## src/rtl/sdcard_pkg.sv

```systemverilog
// Shared definitions for the SD card SPI-mode command sequencer.
package sdcard_pkg;

  typedef enum logic [2:0] {
    IDLE = 3'd0,
    CALC = 3'd1,
    SEND = 3'd2,
    HUNT = 3'd3,
    RESP = 3'd4,
    TAIL = 3'd5
  } state_t;

  localparam int         HUNT_MAX_DEF = 8;
  // x^7 + x^3 + 1 with the x^7 term implicit
  localparam logic [6:0] CRC7_POLY    = 7'h09;

endpackage

```

## src/rtl/sdcard_crc7.sv

```systemverilog
// Serial CRC7 generator, one message bit per enabled clock, MSB first.
module sdcard_crc7
  import sdcard_pkg::*;
(
  input  logic       clk,
  input  logic       rst_n,
  input  logic       clr,
  input  logic       en,
  input  logic       din,
  output logic [6:0] crc
);

  logic fb;
  assign fb = din ^ crc[6];

  always_ff @(posedge clk or negedge rst_n) begin
    if (!rst_n)   crc <= '0;
    else if (clr) crc <= '0;
    else if (en)  crc <= {crc[5:0], 1'b0} ^ (fb ? CRC7_POLY : 7'h00);
  end

endmodule

```

## src/rtl/sdcard_cmd.sv

```systemverilog
// SD card SPI command sequencer: frames a command with CRC7, drives a byte
// engine through send / response hunt / extended response / trailing byte.
module sdcard_cmd
  import sdcard_pkg::*;
#(
  parameter int HUNT_MAX = HUNT_MAX_DEF
) (
  input  logic        clk,
  input  logic        rst_n,
  input  logic        cmd_start,
  input  logic [5:0]  cmd_index,
  input  logic [31:0] cmd_arg,
  input  logic        cmd_long,
  output logic        busy,
  output logic        done,
  output logic        timeout,
  output logic [7:0]  resp_r1,
  output logic [31:0] resp_ext,
  output logic        cs_n,
  output logic [7:0]  spi_data_in,
  output logic [4:0]  spi_bits,
  output logic        spi_start,
  input  logic        spi_finished,
  input  logic [7:0]  spi_data_out
);

  localparam int CW = ($clog2(HUNT_MAX + 1) > 6) ? $clog2(HUNT_MAX + 1) : 6;

  state_t        state;
  logic [5:0]    idx_q;
  logic [31:0]   arg_q;
  logic          long_q;
  logic [39:0]   frame;
  logic [CW-1:0] cnt;
  logic          pending;
  logic [6:0]    crc;
  logic [7:0]    send_byte;
  logic [7:0]    xfer_byte;

  assign busy = (state != IDLE);

  sdcard_crc7 u_crc7 (
    .clk   (clk),
    .rst_n (rst_n),
    .clr   (state == IDLE && cmd_start),
    .en    (state == CALC),
    .din   (frame[39]),
    .crc   (crc)
  );

  always_comb begin
    send_byte = 8'hFF;
    case (cnt[2:0])
      3'd0:    send_byte = {2'b01, idx_q};
      3'd1:    send_byte = arg_q[31:24];
      3'd2:    send_byte = arg_q[23:16];
      3'd3:    send_byte = arg_q[15:8];
      3'd4:    send_byte = arg_q[7:0];
      3'd5:    send_byte = {crc, 1'b1};
      default: send_byte = 8'hFF;
    endcase
  end

  assign xfer_byte = (state == SEND) ? send_byte : 8'hFF;

  always_ff @(posedge clk or negedge rst_n) begin
    if (!rst_n) begin
      state       <= IDLE;
      cs_n        <= 1'b1;
      done        <= 1'b0;
      timeout     <= 1'b0;
      spi_start   <= 1'b0;
      spi_data_in <= 8'hFF;
      spi_bits    <= 5'd0;
      resp_r1     <= 8'hFF;
      resp_ext    <= 32'h0;
      cnt         <= '0;
      pending     <= 1'b0;
      idx_q       <= 6'd0;
      arg_q       <= 32'h0;
      long_q      <= 1'b0;
      frame       <= 40'h0;
    end else begin
      spi_start <= 1'b0;
      done      <= 1'b0;
      case (state)
        IDLE: if (cmd_start) begin
          idx_q    <= cmd_index;
          arg_q    <= cmd_arg;
          long_q   <= cmd_long;
          frame    <= {2'b01, cmd_index, cmd_arg};
          timeout  <= 1'b0;
          resp_r1  <= 8'hFF;
          resp_ext <= 32'h0;
          cnt      <= '0;
          cs_n     <= 1'b0;
          state    <= CALC;
        end
        CALC: begin
          frame <= {frame[38:0], 1'b0};
          if (cnt == CW'(39)) begin
            cnt   <= '0;
            state <= SEND;
          end else cnt <= cnt + 1'b1;
        end
        default: begin
          // Every remaining state is a sequence of engine transfers; a new
          // one is launched only once the previous finish has been consumed.
          if (!pending) begin
            spi_start   <= 1'b1;
            pending     <= 1'b1;
            spi_data_in <= xfer_byte;
            spi_bits    <= (state == HUNT) ? 5'd15 : 5'd7;
          end else if (spi_finished) begin
            pending <= 1'b0;
            case (state)
              SEND: begin
                if (cnt == CW'(5)) begin
                  cnt   <= '0;
                  state <= HUNT;
                end else cnt <= cnt + 1'b1;
              end
              HUNT: begin
                if (!spi_data_out[7]) begin
                  resp_r1 <= spi_data_out;
                  cnt     <= '0;
                  state   <= long_q ? RESP : TAIL;
                end else if (cnt == CW'(HUNT_MAX - 1)) begin
                  timeout <= 1'b1;
                  resp_r1 <= 8'hFF;
                  cnt     <= '0;
                  state   <= TAIL;
                end else cnt <= cnt + 1'b1;
              end
              RESP: begin
                resp_ext <= {resp_ext[23:0], spi_data_out};
                if (cnt == CW'(3)) begin
                  cnt   <= '0;
                  state <= TAIL;
                end else cnt <= cnt + 1'b1;
              end
              TAIL: begin
                cs_n  <= 1'b1;
                done  <= 1'b1;
                state <= IDLE;
              end
              default: state <= IDLE;
            endcase
          end
        end
      endcase
    end
  end

endmodule

```

## config.mk

```make
export PLATFORM = ihp-sg13g2
export DESIGN_NAME = sdcard_cmd
export DESIGN_NICKNAME = d
export VERILOG_FILES = /design/src/rtl/sdcard_pkg.sv /design/src/rtl/sdcard_crc7.sv /design/src/rtl/sdcard_cmd.sv
export SDC_FILE = /design/constraint.sdc
export NUM_CORES = 1
export LEC_CHECK = 0
export BUFFER_PORTS_ARGS = -buffer_cell sg13g2_buf_2
export CAP_MARGIN = 10
export CELL_PAD_IN_SITES_DETAIL_PLACEMENT = 1
export CELL_PAD_IN_SITES_GLOBAL_PLACEMENT = 1
export CORE_UTILIZATION = 45
export DETAILED_ROUTE_END_ITERATION = 7
export GPL_ROUTABILITY_DRIVEN = 0
export HOLD_SLACK_MARGIN = 0.1
export MAX_ROUTING_LAYER = Metal4
export PLACE_DENSITY = 0.84
export SETUP_SLACK_MARGIN = 0.3
export SLEW_MARGIN = 0
export SYNTH_ARGS = -nofsm -noshare
export SYNTH_HDL_FRONTEND = slang
export SYNTH_SLANG_ARGS = --single-unit
```

## constraint.sdc

```tcl
create_clock -name clk -period 1.49 [get_ports clk]
set_input_delay 0.298 -clock clk [delete_from_list [all_inputs] [get_ports clk]]
set_output_delay 0.298 -clock clk [all_outputs]
set_load 0.005 [all_outputs]
```

==> results of run 1 <==
[worst paths after layout]
path                                    from  slack (ns)          to
max in group asynchronous              rst_n        0.73        done
min in group asynchronous              rst_n        0.40  resp_r1[0]
worst min-delay path            cmd_index[4]        0.13    idx_q[4]
worst min register to register     frame[15]        0.28   frame[15]
worst max-delay path                  cnt[0]        0.16      cnt[2]
worst max register to register        cnt[0]        0.16      cnt[2]
[cell type report]
| class | instances | area [sq um] | area share |
|---|---|---|---|
| multi-input cells | 441 | 4530 | 0.275 |
| flip-flops and latches | 150 | 7360 | 0.447 |
| inverters | 33 | 187 | 0.0113 |
| clock buffers | 49 | 1500 | 0.0913 |
| tie cells | 1 | 7.26 | 0.000441 |
| clock inverters | 10 | 54.4 | 0.00330 |
| repair buffers | 276 | 2830 | 0.172 |
[through the flow]
step           area, sq um  cells  utilization
6_report             16500    960        0.610
5_1_grt              16500    960        0.610
4_1_cts              15800    920        0.584
3_5_place_dp         13700    828        0.509
3_3_place_gp         13700    828        0.509
2_1_floorplan        12500    679            -
[placed cells by master (no fill, tap or decap), types with 27 or more instances in the layout]
cell | Yosys | routed
inv_1 | 32 | 41
nand2_1 | 157 | 151
o21ai_1 | 66 | 66
buf_1 | 23 | 78
mux2_1 | 53 | 53
buf_2 | 23 | 142
buf_8 | 0 | 46
dlygate4sd3_1 | 0 | 27
a22oi_1 | 46 | 46
dfrbpq_1 | 150 | 144
[cells by family (layout without fill, tap and decap cells)]
logic type,Yosys count,in the layout,share of synthesized area
AO/OA/AOI/OAI,150,150,0.123
XOR/XNOR,2,2,0.00233
buffers and inverters,87,368,0.0542
flip-flops,150,150,0.589
multiplexers,54,54,0.0801
other,1,1,0.000582
AND/OR/NAND/NOR,235,235,0.151
[registers in the layout, indices dropped and copies added, names as in the netlist]
register,flops
long_q,1
done,1
cnt,6
pending,1
arg_q,32
resp_r1,8
state,3
spi_bits,2
cs_n,1
spi_data_in,8
timeout,1
spi_start,1
idx_q,6
frame,40
resp_ext,32
u_crc7.crc,7
[what timing repair did]
action	CTS	global route
setup buffers	23	23
endpoints found under the hold margin	11	17
pin swaps	10	22
gates resized for setup	37	44
hold buffers	10	17
endpoints found under the setup margin	128	122
[worst max-delay path, delay by kind of cell, from the launching register on]
family                 cells  cell delay [ns]
and+or+nand+nor            3             0.58
buffers and inverters      1             0.16
DFF                        1             0.26
AOI/OAI and AO/OA          2             0.21
[report_power, final]
group | switching (uW) | internal (uW)
Clock | 1500 | 3200
Sequential | 851 | 7870
Combinational | 3040 | 2500
Total | 5390 | 13600
[routing by layer]
layer	vias to the layer above	share of wire	routed length (um)	GRT usage
Metal1	3008	-	-	-
Metal2	3334	0.53	19300	0.290
Metal3	320	0.40	14700	0.159
Metal4	0	0.069	2520	0.00585
Metal5	-	0	0	-
==> metrics.md, run 1 <==
| Metric | Value |
|---|---|
| Outcome | `finished with violations` |
| Failing checks | `max-fanout violations` |
| Drt pass-1 iters | `5` |
| Die W | `202 um` |
| Die extent in y | `202 um` |
| Num CTS Buffers | `49` |
| CP endpoint kind | `flop` |
| Share of cells above drive strength 1 | `0.260` |
| Setup TNS | `0 ns` |
| Count of cell types in the netlist | `33` |
| Site Rows | `43` |
| Post-synth top area share | `0.589` |
| Slowest stage delay, CP | `0.26 ns` |
| Post-Syn Instances | `679` |
| Number of DRC markers in iteration 0 | `536` |
| GRT overflow | `0` |
| Tapcells | `0` |
| CTS clock-pin slew for the worst setup and hold paths | `0.03 ns` |
| Total GRT Usage | `0.153` |
| Synth cell count leaders | `157 x nand2_1, 150 x dfrbpq_1, 66 x o21ai_1` |
| Worst Max-Slew Pin Slew | `0.267 ns` |
| Critical Path Fanout Max | `7` |
| Final slew viol count | `0` |
| Leak Pwr | `0.689 uW` |
| Vias/cell | `6.94` |
| Max Clock Freq | `751 MHz` |
| CTS tree | `done` |
| Vias in the first global route | `6487` |
| Starting density of the core | `0.462` |
| Req. time, crit path | `1.75 ns` |
| Synth area leaders | `dfrbpq_1 59%, nand2_1 9.1%, mux2_1 7.7%` |
| Ys Warns | `1` |
| Worst slew margin | `0.893` |
| DR vias | `6662` |
| Critical path's slowest cell | `dfrbpq_1` |
| CTS Sinks | `150` |
| Port bufs | `107` |
| Synth Register Bits | `150` |
| Final WS setup | `0.159 ns` |
| Hold Slack | `0.126 ns` |
| Hold Vio Cnt, Final | `0` |
| Hold Crit Class | `in -> reg` |
| Number of max-cap violations | `0` |
| Post-route clock period utilization | `0.894` |
| Final setup viols | `0` |
| Top_reg_cell synth | `dfrbpq_1` |
| RSZ-0062 raised after global routing | `true` |
| Most common cell in the synthesized netlist | `nand2_1` |
| Worst Reg-to-Reg Cells | `6` |
| Post-synth top area cell | `dfrbpq_1` |
| Wire length of the first global-routing pass | `49900 um` |
| Hold Path Depth | `2` |
| Initial antenna violation count | `0` |
| Critical-path cell list | `buf_4 > nor2b_1 > nand4_1 > nand3_1 > a221oi_1 > a21o_1` |
| Root Driver | `buf_8` |
| Startpoint Class | `flop` |
| WL final | `36500 um` |
| Latest clock arrival within the worst-skew pair | `0.38 ns` |
| Period minus WS final | `1.33 ns` |
| Area grow syn2layout | `32.0%` |
| Die area | `40600 sq um` |
| WL/cell | `38.1 um` |
| Fill count | `1668` |
| Max-fanout violation count | `1` |
| Register area share after synthesis | `0.589` |
| Core box area | `27000 sq um` |
| Post-Synthesis Net Count | `730` |
| Clock Tree Buf Depth | `3` |
| DP Worst Slack | `0.120 ns` |
| # DRC | `0` |
| Total power per unit cell area | `1150 nW/um^2` |
| Arr. time, crit path | `1.59 ns` |
| Worst ir drop on vdd | `14.3 mV` |
| # IOs | `109` |
| Htree depth | `5` |
| Critical path class | `reg -> reg` |
| Ant. Diodes | `0` |
| DP Wirelength | `22100 um` |
| Clk_skew | `0.0103 ns` |
| Mapped Area | `12500 sq um` |
| Routed Antenna Nets | `0` |
| Avg Synthesized Cell Area | `18.4 sq um` |
| PnR Total Power | `19000 uW` |
| NumNets Final | `1003` |
| Largest net degree at the start of global routing | `17` |
(Power assumes the default switching activity.)
==> inputs of run 2 (changes only) <==
- BUFFER_PORTS_ARGS: -buffer_cell sg13g2_buf_2 -> -buffer_cell sg13g2_buf_1
==> metrics.md, run 2 (same netlist as run 1, synthesis figures left out) <==
| Metric | Value |
|---|---|
| Number of max-cap violations | `0 (unchanged)` |
| Hold Crit Class | `in -> reg` |
| CP endpoint kind | `flop` |
| PnR Total Power | `19000 uW (about the same)` |
| Critical path class | `reg -> reg` |
| Hold Vio Cnt, Final | `0 (unchanged)` |
| Hold Slack | `0.120 ns (-0.00546 ns)` |
| Clk_skew | `0.0142 ns (+0.00389 ns)` |
| Num CTS Buffers | `49 (unchanged)` |
| Largest net degree at the start of global routing | `17 (unchanged)` |
| WL final | `37600 um (+2.9%)` |
| DP Wirelength | `22100 um (about the same)` |
| Starting density of the core | `0.462 (unchanged)` |
| Most frequent cells in the layout | `190 x buf_1, 152 x nand2_1, 141 x dfrbpq_1, 66 x o21ai_1, 53 x mux2_1` |
| Tapcells | `0 (unchanged)` |
| Die extent in y | `202 um (unchanged)` |
| Vias in the first global route | `6452 (-0.54%)` |
| CTS tree | `done` |
| Period minus WS final | `1.31 ns (-0.0216 ns)` |
| Critical Path Fanout Max | `5 (-2)` |
| Site Rows | `43 (unchanged)` |
| Metal4 GRT Util | `0.00552 (-0.000331)` |
| Port bufs | `107 (unchanged)` |
| CTS Sinks | `150 (unchanged)` |
| Grt Metal3 use | `0.159 (-0.000259)` |
| Share of cells above drive strength 1 | `0.161 (-0.0995)` |
| Area grow syn2layout | `28.8%` |
| Metal2 Track Usage GR | `0.283 (-0.00750)` |
| Arr. time, crit path | `1.57 ns (-0.02 ns)` |
| # DRC | `0 (unchanged)` |
| Largest Register | `frame` |
| Clock Tree Buf Depth | `3 (unchanged)` |
| Most used cell, CP | `buf_1` |
| Fill count | `1682 (+0.84%)` |
| Leak Pwr | `0.701 uW (+1.8%)` |
| Req. time, crit path | `1.75 ns (about the same)` |
| Slowest stage delay, CP | `0.21 ns (-0.05 ns)` |
| Routed Antenna Nets | `0 (unchanged)` |
| Number of DRC markers in iteration 0 | `482 (-10%)` |
| Worst ir drop on vdd | `20.4 mV (+43%)` |
| Initial antenna violation count | `0 (unchanged)` |
| # IOs | `109 (unchanged)` |
| Max-fanout violation count | `1 (unchanged)` |
| Outcome | `finished with violations` |
| Critical path's slowest cell | `dfrbpq_2` |
| GRT overflow | `0 (unchanged)` |
| Reg area | `7360 sq um (about the same)` |
| Die area | `40600 sq um (unchanged)` |
| Commonest non-fill, non-tap cell in the layout | `buf_1` |
| Max reg flops | `40 (unchanged)` |
| Root Driver | `buf_8` |
| Core box area | `27000 sq um (unchanged)` |
| CTS clock-pin slew for the worst setup and hold paths | `0.03 ns (about the same)` |
| Drt pass-1 iters | `4 (-1)` |
| Area after DPL | `13700 sq um (-0.12%)` |
| Startpoint Class | `flop` |
| Die W | `202 um (unchanged)` |
| NumNets Final | `994 (-0.90%)` |
| Post-route clock period utilization | `0.879 (-0.0145)` |
| Wire length of the first global-routing pass | `49700 um (-0.49%)` |
| Latest clock arrival within the worst-skew pair | `0.38 ns (about the same)` |
| Total GRT Usage | `0.150 (-0.00249)` |
| DR vias | `6658 (-0.060%)` |
| Top Registers | `frame (40), arg_q (32), resp_ext (32)` |
| Setup TNS | `0 ns (unchanged)` |
| GR peak layer | `Metal2` |
| Failing checks | `max-fanout violations` |
| WL/cell | `39.5 um (+3.8%)` |
| Final instance area | `16100 sq um (-2.4%)` |
| Htree depth | `5 (unchanged)` |
| Worst Max-Slew Pin Slew | `0.366 ns (+0.0988 ns)` |
| Critical-path cell list | `buf_1 > buf_1 > nor2b_1 > a21oi_1 > nor2_1 > o21ai_1 > a21o_1` |
| Worst slew margin | `0.854 (-0.0394)` |
| Area of the multi-input gates | `4520 sq um (-0.20%)` |
| Vias/cell | `7.00 (+0.89%)` |
| Final slew viol count | `0 (unchanged)` |
| Ant. Diodes | `0 (unchanged)` |
| Final setup viols | `0 (unchanged)` |
| Max Clock Freq | `764 MHz (+1.7%)` |
| Total power per unit cell area | `1180 nW/um^2 (+2.5%)` |
| RSZ-0062 raised after global routing | `true` |
run 2: changes by cell type in the layout (fill, tap and decap cells not counted), sizes merged:
cell / delta
buf: +14
dlygate4sd3: -23
run 2: area by class of cell:
cell class	instances	area share
Clock buffer	49	0.0935
Clock inverter	10	0.00338
Inverter	33	0.0117
Multi-Input combinational cell	441	0.281
Sequential cell	150	0.458
Tie cell	1	0.000451
Timing Repair Buffer	267	0.152
run 2: stage by stage:
step           instances  setup slack [ns]  utilization
2_1_floorplan        679             0.410            -
3_3_place_gp         838             0.210        0.509
3_5_place_dp         838             0.110        0.509
4_1_cts              918             0.261        0.577
5_1_grt              951            0.0857        0.596
6_report             951             0.180        0.596
run 2: final timing paths:
| kind | from | end | slack (ns) | depth (start not counted) |
|---|---|---|---|---|
| max reg2reg | state[0] | cnt[4] | 0.18 | 7 |
| max in group asynchronous | rst_n | resp_r1[3] | 0.69 | 3 |
| min | spi_data_out[1] | resp_r1[1] | 0.12 | 2 |
| min reg2reg | resp_ext[29] | resp_ext[29] | 0.29 | 2 |
| max | state[0] | cnt[4] | 0.18 | 7 |
| min in group asynchronous | rst_n | frame[38] | 0.42 | 1 |
run 2: layer usage:
metal | share of wire | routed length, um
Metal4 | 0.073 | 2740
Metal5 | 0 | 0
Metal3 | 0.40 | 15200
Metal2 | 0.52 | 19700
run 2: what timing repair did:
action                     in CTS  in global routing
pin swaps                       9                 21
hold buffers                    4                  0
setup endpoints to repair     124                121
resized for setup              27                 58
setup buffers                  17                 33
hold endpoints to repair        4                  0
run 2: critical path: cells and delay by family, from the launching register on:
kind / cells / cell delay (ns)
buffers and inverters: 2 / 0.23
AOI/OAI and AO/OA: 3 / 0.38
and+or+nand+nor: 2 / 0.38
DFF: 1 / 0.21
run 2: where the power goes:
part / internal, uW / total, uW / switching, uW
clock network: 3200 / 4720 / 1510
logic: 2390 / 5550 / 3160
registers: 7870 / 8710 / 834
total: 13500 / 19000 / 5510
==> inputs of run 3 (changes only) <==
- CORE_ASPECT_RATIO: default -> 2
==> metrics.md, run 3 (same netlist as run 1, synthesis figures left out) <==
| Metric | Value |
|---|---|
| Outcome | `finished with violations` |
| Failing checks | `max-fanout violations` |
| Area after DPL | `13700 sq um (-0.19%)` |
| CP endpoint kind | `flop` |
| Largest net degree at the start of global routing | `17 (unchanged)` |
| Power share of the clock group | `0.252 (+0.003)` |
| Final setup viols | `0 (unchanged)` |
| Core Util, Final | `0.591 (-0.00427)` |
| Area grow syn2layout | `28.0%` |
| CTS Sinks | `150 (unchanged)` |
| Largest Register | `frame` |
| Htree depth | `5 (unchanged)` |
| RSZ-0062 raised after global routing | `true` |
| Final instance area | `16000 sq um (-0.68%)` |
| Switching Share | `0.277 (-0.0137)` |
| Max-fanout violation count | `1 (unchanged)` |
| Port bufs | `107 (unchanged)` |
| Critical-path cell list | `buf_4 > or2_1 > a22oi_1 > buf_1 > nand2_2 > mux2_1 > a221oi_1` |
| Critical Path Fanout Max | `6 (+1)` |
| Hold Crit Class | `in -> reg` |
| Commonest non-fill, non-tap cell in the layout | `buf_1` |
| # IOs | `109 (unchanged)` |
| Part of the power in registers | `0.467 (+0.008)` |
| DR vias | `6341 (-4.8%)` |
| Wire length of the first global-routing pass | `47800 um (-3.8%)` |
| Drt pass-1 iters | `4 (unchanged)` |
| Total power per unit cell area | `1160 nW/um^2 (-1.4%)` |
| Die W | `153 um (-24%)` |
| Routed Antenna Nets | `0 (unchanged)` |
| Worst slew margin | `0.878 (+0.0235)` |
| Vias/cell | `6.77 (-3.2%)` |
| Tapcells | `0 (unchanged)` |
| Root Driver | `buf_8` |
| Worst ir drop on vdd | `11.8 mV (-42%)` |
| GRT overflow | `0 (unchanged)` |
| Ant. Diodes | `0 (unchanged)` |
| Starting density of the core | `0.462 (about the same)` |
| Post-route clock period utilization | `0.833 (-0.0462)` |
| Initial antenna violation count | `0 (unchanged)` |
| Worst Max-Slew Pin Slew | `0.307 ns (-0.0590 ns)` |
| Setup TNS | `0 ns (unchanged)` |
| CTS clock-pin slew for the worst setup and hold paths | `0.03 ns (about the same)` |
| Vias in the first global route | `6253 (-3.1%)` |
| Die extent in y | `271 um (+34%)` |
| Critical path class | `reg -> reg` |
| Hold Vio Cnt, Final | `0 (unchanged)` |
| # DRC | `0 (unchanged)` |
| Req. time, crit path | `1.72 ns (-0.03 ns)` |
| Period minus WS final | `1.24 ns (-0.0688 ns)` |
| Wl on Metal2 | `18600 um (-5.5%)` |
| Max reg flops | `40 (unchanged)` |
| Final slew viol count | `0 (unchanged)` |
| Total GRT Usage | `0.144 (-0.00651)` |
| CTS tree | `done` |
| Die area | `41300 sq um (+1.7%)` |
| Psw | `5140 uW (-6.7%)` |
| Leak Pwr | `0.706 uW (+0.64%)` |
| NumNets Final | `979 (-1.5%)` |
| Combinational power share | `0.281 (-0.011)` |
| Share of cells above drive strength 1 | `0.154 (-0.00704)` |
| Metal4 routed WL | `2370 um (-14%)` |
| Clock Tree Buf Depth | `3 (unchanged)` |
| Top Registers | `frame (40), arg_q (32), resp_ext (32)` |
| WL/cell | `34.8 um (-12%)` |
| DP Wirelength | `22500 um (+1.6%)` |
| Latest clock arrival within the worst-skew pair | `0.38 ns (about the same)` |
| WL final | `32600 um (-13%)` |
| Metal3 WL | `11600 um (-24%)` |
| Hold Slack | `0.125 ns (+0.00428 ns)` |
| Startpoint Class | `flop` |
| Critical path's slowest cell | `dfrbpq_2` |
| Arr. time, crit path | `1.47 ns (-0.10 ns)` |
| Slowest stage delay, CP | `0.20 ns (about the same)` |
| Num CTS Buffers | `49 (unchanged)` |
| Clk_skew | `0.0211 ns (+0.00687 ns)` |
| Number of DRC markers in iteration 0 | `435 (-9.8%)` |
| Most frequent cells in the layout | `181 x buf_1, 153 x nand2_1, 143 x dfrbpq_1, 66 x o21ai_1, 53 x mux2_1` |
| Max Clock Freq | `806 MHz (+5.5%)` |
| Site Rows | `61 (+42%)` |
| Number of max-cap violations | `0 (unchanged)` |
| Core box area | `27000 sq um (about the same)` |
| P_int | `13400 uW (-0.12%)` |
[run 3: critical path, delay by kind of cell (launching register included)]
family,cells,cell delay [ns]
and+or+nand+nor,2,0.24
buffers and inverters,2,0.23
DFF,1,0.20
AOI/OAI and AO/OA,2,0.27
muxes,1,0.16
[run 3: final timing paths]
| path | startpoint | end | slack (ns) | cells past startpoint |
|---|---|---|---|---|
| max in group asynchronous | rst_n | state[0] | 0.67 | 3 |
| min in group asynchronous | rst_n | spi_data_in[7] | 0.44 | 2 |
| worst max-delay path | state[0] | cnt[3] | 0.25 | 7 |
| worst min-delay path | spi_data_out[6] | resp_r1[6] | 0.12 | 2 |
| worst max register to register | state[0] | cnt[3] | 0.25 | 7 |
| worst min register to register | resp_ext[26] | resp_ext[26] | 0.28 | 2 |
[run 3: power by group through the flow]
stage          Sequential (uW)  Combinational (uW)  Clock, uW
2_1_floorplan             8290                2950          0
3_3_place_gp              8610                4130          0
3_5_place_dp              8670                4370          0
4_1_cts                   8660                4720       4680
5_1_grt                   8810                5690       4900
6_report                  8680                5220       4690
[run 3: final cells by class]
class | count | area, sq um
Clock buffer | 49 | 1500
Tie cell | 1 | 7.26
Sequential cell | 150 | 7360
Fill cell | 1731 | 11000
Multi-Input combinational cell | 441 | 4510
Inverter | 33 | 192
Timing Repair Buffer | 252 | 2350
Clock inverter | 10 | 54.4
[run 3: what timing repair did]
item / in CTS / in global routing
hold buffers: 4 / 0
endpoints found under the setup margin: 122 / 126
pin swaps: 4 / 15
gates resized for setup: 32 / 47
setup buffers: 13 / 31
endpoints found under the hold margin: 4 / 0
[run 3: stage by stage]
step / instances / worst slack, ns / total power (uW)
3_3_place_gp: 829 / 0.158 / 12700
6_report: 936 / 0.249 / 18600
3_5_place_dp: 829 / 0.110 / 13000
5_1_grt: 936 / 0.148 / 19400
2_1_floorplan: 679 / 0.410 / 11200
4_1_cts: 905 / 0.224 / 18100
[run 3: per-layer routing]
layer	part of all wire	vias up	global-route usage
Metal5	0	-	-
Metal4	0.073	0	0.00796
Metal3	0.36	253	0.128
Metal2	0.57	3129	0.300
Metal1	-	2959	-
